$ cat config.mk
export PLATFORM = ihp-sg13g2
export DESIGN_NAME = exe_issue_sched
export DESIGN_NICKNAME = d
export VERILOG_FILES = /design/src/rtl/exe_issue_sched.sv
export SDC_FILE = /design/constraint.sdc
export NUM_CORES = 2
export LEC_CHECK = 0
export BUFFER_PORTS_ARGS = -buffer_cell sg13g2_buf_1
export CAP_MARGIN = 10
export CELL_PAD_IN_SITES_DETAIL_PLACEMENT = 0
export CELL_PAD_IN_SITES_GLOBAL_PLACEMENT = 1
export CORE_MARGIN = 35
export CORE_UTILIZATION = 46
export CTS_CLUSTER_DIAMETER = 80
export DETAILED_ROUTE_END_ITERATION = 12
export PLACE_DENSITY = 0.81
export RECOVER_POWER = 100
export SYNTH_ARGS = -nofsm -noshare
export SYNTH_HDL_FRONTEND = slang
export SYNTH_SLANG_ARGS = --single-unit
$ cat constraint.sdc
create_clock -name clk -period 2.16 [get_ports clk]
set_input_delay 0.108 -clock clk [delete_from_list [all_inputs] [get_ports clk]]
set_output_delay 0.108 -clock clk [all_outputs]
set_load 0.01 [all_outputs]
$ cat src/rtl/exe_issue_sched.sv
// exe_issue_sched: collapsing, age-ordered issue queue feeding one ALU and one
// BRU execute port. Slot 0 holds the oldest micro-op; valid entries are always
// packed from slot 0 upward, so "oldest ready" is simply the lowest ready index.
// Optional feature macro: EXE_WAKEUP_BYPASS_EN -- when defined, a same-cycle
// result broadcast also counts as ready for select on stored entries.

package uopc;
  typedef enum logic [4:0] {
    UOP_LUI, UOP_AUIPC, UOP_JAL, UOP_JALR,
    UOP_BEQ, UOP_BNE, UOP_BLT, UOP_BGE, UOP_BLTU, UOP_BGEU,
    UOP_ADDI, UOP_SLTI, UOP_SLTIU, UOP_XORI, UOP_ORI, UOP_ANDI,
    UOP_SLLI, UOP_SRLI, UOP_SRAI,
    UOP_ADD, UOP_SUB, UOP_SLL, UOP_SLT, UOP_SLTU, UOP_XOR,
    UOP_SRL, UOP_SRA, UOP_OR, UOP_AND
  } micro_opcode_t;
endpackage

package immt;
  typedef enum logic [2:0] {IMM_I, IMM_S, IMM_B, IMM_U, IMM_J} imm_type_t;
endpackage

module exe_issue_sched #(
  parameter int DEPTH = 8,
  parameter int TAG_W = 6,
  parameter int ROB_W = 5
) (
  input  logic                      clk,
  input  logic                      rst,
  input  logic                      flush,
  input  logic                      disp_valid,
  output logic                      disp_ready,
  input  uopc::micro_opcode_t       disp_uopcode,
  input  logic [19:0]               disp_imm,
  input  immt::imm_type_t           disp_imm_type,
  input  logic [TAG_W-1:0]          disp_rs1,
  input  logic [TAG_W-1:0]          disp_rs2,
  input  logic                      disp_rs1_rdy,
  input  logic                      disp_rs2_rdy,
  input  logic [TAG_W-1:0]          disp_rd,
  input  logic [ROB_W-1:0]          disp_rob,
  input  logic                      wk_valid,
  input  logic [TAG_W-1:0]          wk_tag,
  output logic                      alu_valid,
  input  logic                      alu_ready,
  output uopc::micro_opcode_t       alu_uopcode,
  output logic [19:0]               alu_imm,
  output immt::imm_type_t           alu_imm_type,
  output logic [TAG_W-1:0]          alu_rs1,
  output logic [TAG_W-1:0]          alu_rs2,
  output logic [TAG_W-1:0]          alu_rd,
  output logic [ROB_W-1:0]          alu_rob,
  output logic                      bru_valid,
  input  logic                      bru_ready,
  output uopc::micro_opcode_t       bru_uopcode,
  output logic [19:0]               bru_imm,
  output immt::imm_type_t           bru_imm_type,
  output logic [TAG_W-1:0]          bru_rs1,
  output logic [TAG_W-1:0]          bru_rs2,
  output logic [TAG_W-1:0]          bru_rd,
  output logic [ROB_W-1:0]          bru_rob,
  output logic [$clog2(DEPTH):0]    occupancy
);

  localparam int IDX_W = $clog2(DEPTH);
  localparam int OCC_W = IDX_W + 1;
  localparam logic [OCC_W-1:0] FULL = OCC_W'(DEPTH);

  typedef struct packed {
    uopc::micro_opcode_t uopcode;
    logic [19:0]         imm;
    immt::imm_type_t     imm_type;
    logic [TAG_W-1:0]    rs1;
    logic [TAG_W-1:0]    rs2;
    logic [TAG_W-1:0]    rd;
    logic [ROB_W-1:0]    rob;
  } uop_t;

  function automatic logic is_bru(uopc::micro_opcode_t op);
    case (op)
      uopc::UOP_AUIPC, uopc::UOP_JAL, uopc::UOP_JALR,
      uopc::UOP_BEQ, uopc::UOP_BNE, uopc::UOP_BLT,
      uopc::UOP_BGE, uopc::UOP_BLTU, uopc::UOP_BGEU: is_bru = 1'b1;
      default:                                       is_bru = 1'b0;
    endcase
  endfunction

  uop_t             q  [DEPTH];
  uop_t             nq [DEPTH];
  logic [DEPTH-1:0] r1, r2, nr1, nr2;
  logic [DEPTH-1:0] vld, bru_c, wk1, wk2, rdy;
  logic [OCC_W-1:0] occ_q, occ_d, fire_cnt, survivors;
  logic [IDX_W-1:0] alu_idx, bru_idx;
  logic             alu_hit, bru_hit, fire_alu, fire_bru, accept;
  logic             disp_r1, disp_r2;
  uop_t             disp_uop, alu_uop, bru_uop;

  // Per-entry status: validity, port class, broadcast match and select-readiness.
  always_comb begin
    vld   = '0;
    bru_c = '0;
    wk1   = '0;
    wk2   = '0;
    rdy   = '0;
    for (int i = 0; i < DEPTH; i++) begin
      vld[i]   = OCC_W'(i) < occ_q;
      bru_c[i] = is_bru(q[i].uopcode);
      wk1[i]   = wk_valid && (q[i].rs1 == wk_tag);
      wk2[i]   = wk_valid && (q[i].rs2 == wk_tag);
`ifdef EXE_WAKEUP_BYPASS_EN
      rdy[i]   = vld[i] && (r1[i] || wk1[i]) && (r2[i] || wk2[i]);
`else
      rdy[i]   = vld[i] && r1[i] && r2[i];
`endif
    end
  end

  // Oldest-ready select per port and the issue handshakes.
  always_comb begin
    alu_hit = 1'b0;
    bru_hit = 1'b0;
    alu_idx = '0;
    bru_idx = '0;
    for (int i = 0; i < DEPTH; i++) begin
      if (rdy[i]) begin
        if (bru_c[i]) begin
          if (!bru_hit) begin
            bru_hit = 1'b1;
            bru_idx = IDX_W'(i);
          end
        end else if (!alu_hit) begin
          alu_hit = 1'b1;
          alu_idx = IDX_W'(i);
        end
      end
    end
    alu_uop    = q[alu_idx];
    bru_uop    = q[bru_idx];
    alu_valid  = rst && !flush && alu_hit;
    bru_valid  = rst && !flush && bru_hit;
    fire_alu   = alu_valid && alu_ready;
    fire_bru   = bru_valid && bru_ready;
    disp_ready = rst && !flush && (occ_q < FULL);
    accept     = disp_valid && disp_ready;
  end

  // Collapse out fired entries, apply wakeup to survivors, append the new uop.
  always_comb begin
    int lo;
    int hi;
    int ai;
    int bi;
    ai        = int'(alu_idx);
    bi        = int'(bru_idx);
    lo        = DEPTH + 2;
    hi        = DEPTH + 2;
    if (fire_alu && fire_bru) begin
      lo = (ai < bi) ? ai : bi;
      hi = (ai < bi) ? bi : ai;
    end else if (fire_alu) begin
      lo = ai;
    end else if (fire_bru) begin
      lo = bi;
    end
    fire_cnt  = OCC_W'(fire_alu) + OCC_W'(fire_bru);
    survivors = occ_q - fire_cnt;
    occ_d     = survivors + OCC_W'(accept);

    disp_uop.uopcode  = disp_uopcode;
    disp_uop.imm      = disp_imm;
    disp_uop.imm_type = disp_imm_type;
    disp_uop.rs1      = disp_rs1;
    disp_uop.rs2      = disp_rs2;
    disp_uop.rd       = disp_rd;
    disp_uop.rob      = disp_rob;
    // Tag 0 is the hardwired-zero register and never waits on a producer.
    disp_r1 = disp_rs1_rdy || (disp_rs1 == '0) || (wk_valid && disp_rs1 == wk_tag);
    disp_r2 = disp_rs2_rdy || (disp_rs2 == '0) || (wk_valid && disp_rs2 == wk_tag);

    nr1 = '0;
    nr2 = '0;
    for (int j = 0; j < DEPTH; j++) begin
      int               src;
      logic [IDX_W-1:0] si;
      // j-th survivor skips over the (at most two) removed slots lo < hi.
      src    = (j < lo) ? j : ((j + 1 < hi) ? j + 1 : j + 2);
      si     = IDX_W'(src);
      nq[j]  = q[si];
      nr1[j] = r1[si] || wk1[si];
      nr2[j] = r2[si] || wk2[si];
      if (accept && (OCC_W'(j) == survivors)) begin
        nq[j]  = disp_uop;
        nr1[j] = disp_r1;
        nr2[j] = disp_r2;
      end
    end
  end

  // Occupancy and ready bits; reset and flush both empty the queue.
  always_ff @(posedge clk) begin
    if (!rst || flush) begin
      occ_q <= '0;
      r1    <= '0;
      r2    <= '0;
    end else begin
      occ_q <= occ_d;
      r1    <= nr1;
      r2    <= nr2;
    end
  end

  // Payload storage; contents beyond occupancy are don't-care.
  always_ff @(posedge clk) begin
    if (rst && !flush) begin
      for (int j = 0; j < DEPTH; j++) q[j] <= nq[j];
    end
  end

  assign occupancy    = occ_q;
  assign alu_uopcode  = alu_uop.uopcode;
  assign alu_imm      = alu_uop.imm;
  assign alu_imm_type = alu_uop.imm_type;
  assign alu_rs1      = alu_uop.rs1;
  assign alu_rs2      = alu_uop.rs2;
  assign alu_rd       = alu_uop.rd;
  assign alu_rob      = alu_uop.rob;
  assign bru_uopcode  = bru_uop.uopcode;
  assign bru_imm      = bru_uop.imm;
  assign bru_imm_type = bru_uop.imm_type;
  assign bru_rs1      = bru_uop.rs1;
  assign bru_rs2      = bru_uop.rs2;
  assign bru_rd       = bru_uop.rd;
  assign bru_rob      = bru_uop.rob;

  // Fires can never exceed the number of stored entries.
  a_no_underflow: assert property (@(posedge clk) disable iff (!rst) (fire_cnt <= occ_q));

endmodule

==> run metrics <==
cells after synthesis around 4300; Initial Utilization a little under half; post-route ant nets 0; drt drc 0; worst-skew pair later-pin latency ~0.34 ns; top_reg_cell synth dfrbpq_1; sequential share of the synthesized area about a third; Required @ worst endpoint ~2.4 ns; Pwr Density 261 mW/mm²; Metal4 routed WL between 15000 and 20000 µm; most frequent cells in the layout o21ai_1, buf_1, nand2_1, tiehi, dfrbpq_1; io pins roughly 180; vias in the first global route 34300; minimum clock period 2.74 ns; sequential share of power 50.6%; DR WL/cell about 41 µm; Sw Share a little under a fifth; pins over their fanout limit 1; initial antenna violation count 1; Hold WC Path Type input pin to flop; CP max FO 5; routed wire length between 200000 and 250000 µm; first-pass GRT wire length approximately 300000 µm; Well Taps 0; CP Capture Type flop; dpl hpwl ~150000 µm; Yosys warnings 1; Metal2 wire length between 90000 and 100000 µm; CTS max path bufs 3; TritonCTS sink count roughly 430; critical path launch point type flop; fin crit share 127%; Clk pin slew, worst setup/hold paths around 0.030 ns; flops & latches, synth 428; Vias/cell about 7.1; P&R area growth vs syn 30.6%; # setup viols final between 500 and 600; via count between 30000 and 40000; most common library cell in the layout ignoring fill and taps o21ai_1; switching power 4.27 mW; Peak supply drop between 15000 and 20000 µV; GRT overflow 0; die area 0.201 mm²; Metal3 WL slightly above 90000 µm; final worst slack -0.579 ns; number of distinct library cells after synthesis 39; Finished Core Util approximately three fifths; area of the core 0.142 mm²; CTS tree done; Pint about 18 mW; Clk pwr share approximately two fifths; Fmax achieved 0.365 GHz; htree depth 4; max-cap violation count 0; total CTS buffers slightly below 80; failing checks fanout limit, setup timing; Starting DRT DRC Count 3493; share of post-route cells with drive strength above 1 20.3%; row cnt between 90 and 100; Leak 4310 nW; Die Ht 449 µm; TritonRoute pass-1 iters 7; port buffer count about 170; Final Power between 20 and 25 mW; headroom to the max-slew limit roughly 64%; Die X 449 µm; final RePlAce weighted congestion roughly 0.53; Antenna Cells 0; Final Skew around 0.014 ns; Slew Viols, Final 0; Mean Syn Cell Area 15.5 µm²; largest net degree at the start of global routing 17; Gate power share around a tenth; Root Buffer buf_16; worst slew pin tran around 0.9 ns; GRT Overall Usage around 13%; outcome finished, violations left; Mapped Area between 0.06 and 0.07 mm²; Hold Fails Final Rpt 0; # nets final 5211; kind of critical path flop to flop; WP data arrival 2.95 ns; RSZ-0062 raised after global routing yes
-- metrics by stage --
step	instance area, µm²	worst slack (ns)	hold slack, ns	instances	setup TNS (ns)
after floorplan	69600	-0.147	0.284	4695	-23.58
after global placement	74000	-0.418	0.351	4885	-148.51
after detailed placement	74000	-0.446	0.349	4885	-160.21
after CTS	82200	-0.315	0.000147	5082	-132.86
after global routing	86200	-0.698	-0.000458	5166	-284.47
final	86200	-0.579	0.0586	5166	-219.23
-- path summary, 6_finish.rpt --
| check | cells past startpoint | slack [ns] | to | from |
|---|---|---|---|---|
| worst max-delay path | 20 | -0.58 | q[1][27]$_DFFE_PP_ | q[1][47]$_DFFE_PP_ |
| worst max register to register | 20 | -0.58 | q[1][27]$_DFFE_PP_ | q[1][47]$_DFFE_PP_ |
| worst min register to register | 2 | 0.36 | q[6][35]$_DFFE_PP_ | q[6][35]$_DFFE_PP_ |
| worst min-delay path | 3 | 0.06 | q[1][0]$_DFFE_PP_ | disp_rob[0] |
-- routing by layer --
layer   track usage, %  up-vias  part of all wire [%]
Metal3            20.4     2354                    44
Metal2            29.9    17500                    47
Metal5          0.0918        -                  0.43
Metal4           0.943       72                   8.9
Metal1               -    16900                     -
-- worst max-delay path, cell delays in order, from the launching register on --
cell and delay, ns:
dfrbpq_2 0.18, o21ai_1 0.15, nand3_1 0.18, a22oi_1 0.16, buf_2 0.14, buf_8 0.08, buf_8 0.06, nand2_2 0.05
a221oi_1 0.11, buf_2 0.14, buf_1 0.09, o21ai_1 0.14, and4_1 0.15, a221oi_1 0.25, buf_4 0.24, buf_8 0.10
buf_16 0.07, buf_8 0.07, nor2b_2 0.03, a221oi_1 0.11, o21ai_1 0.10
-- synthesized netlist by cell type, drive strengths merged, types with 2 or more instances --
library cell	n	area share, %
inv	71	0.59
a221oi	120	2.6
or3	2	0.038
nand2b	6	0.082
xnor2	62	1.4
mux4	203	12
or2	14	0.19
nor4	78	1.4
dfrbpq	428	32
o21ai	550	7.6
a21oi	155	2.4
and2	24	0.33
and3	14	0.27
nor2	208	2.3
buf	866	12
a22oi	61	1.0
nand3	202	2.8
nor2b	102	1.4
or4	9	0.20
mux2	363	10
nand2	502	5.5
a21o	21	0.40
nand4	75	1.2
and4	8	0.18
xor2	51	1.1
nor3	72	1.0
-- cell families after synthesis --
family,synth area share (%)
other,0.0110
flip-flops,31.8
AND/OR/NAND/NOR,16.9
multiplexers,21.7
AO/OA/AOI/OAI,14.0
buffers and inverters,13.1
XOR/XNOR,2.48
-- area by class of cell --
| type | instances | area (µm²) |
|---|---|---|
| clock buffers | 91 | 4000 |
| clock inverters | 10 | 67.1 |
| fillers | 7010 | 55500 |
| inverters | 71 | 392 |
| multi-input cells | 2902 | 37300 |
| flip-flops and latches | 428 | 21000 |
| tie cells | 428 | 3110 |
| repair buffers | 1236 | 20400 |
-- power groups by stage --
stage	clock network, mW	registers, mW	logic (mW)
after floorplan	0	11.1	1.63
after global placement	0	11.4	1.97
after detailed placement	0	11.4	1.98
after CTS	8.84	11.3	2.16
after global routing	9.16	11.4	2.39
final	8.89	11.4	2.21
-- state kept, by name (all words and copies together), names as in the netlist --
signal     cells
q            408
r1             8
r2             8
occupancy      4
-- what timing repair did --
item | in CTS | in global routing
cloned | 0 | 0
gates resized for setup | 442 | 362
endpoints found under the hold margin | 52 | 3
pin swaps | 47 | 156
setup buffers | 79 | 90
hold buffers | 20 | 1
endpoints found under the setup margin | 528 | 529
Note: power is estimated with default switching activity, not from simulation.
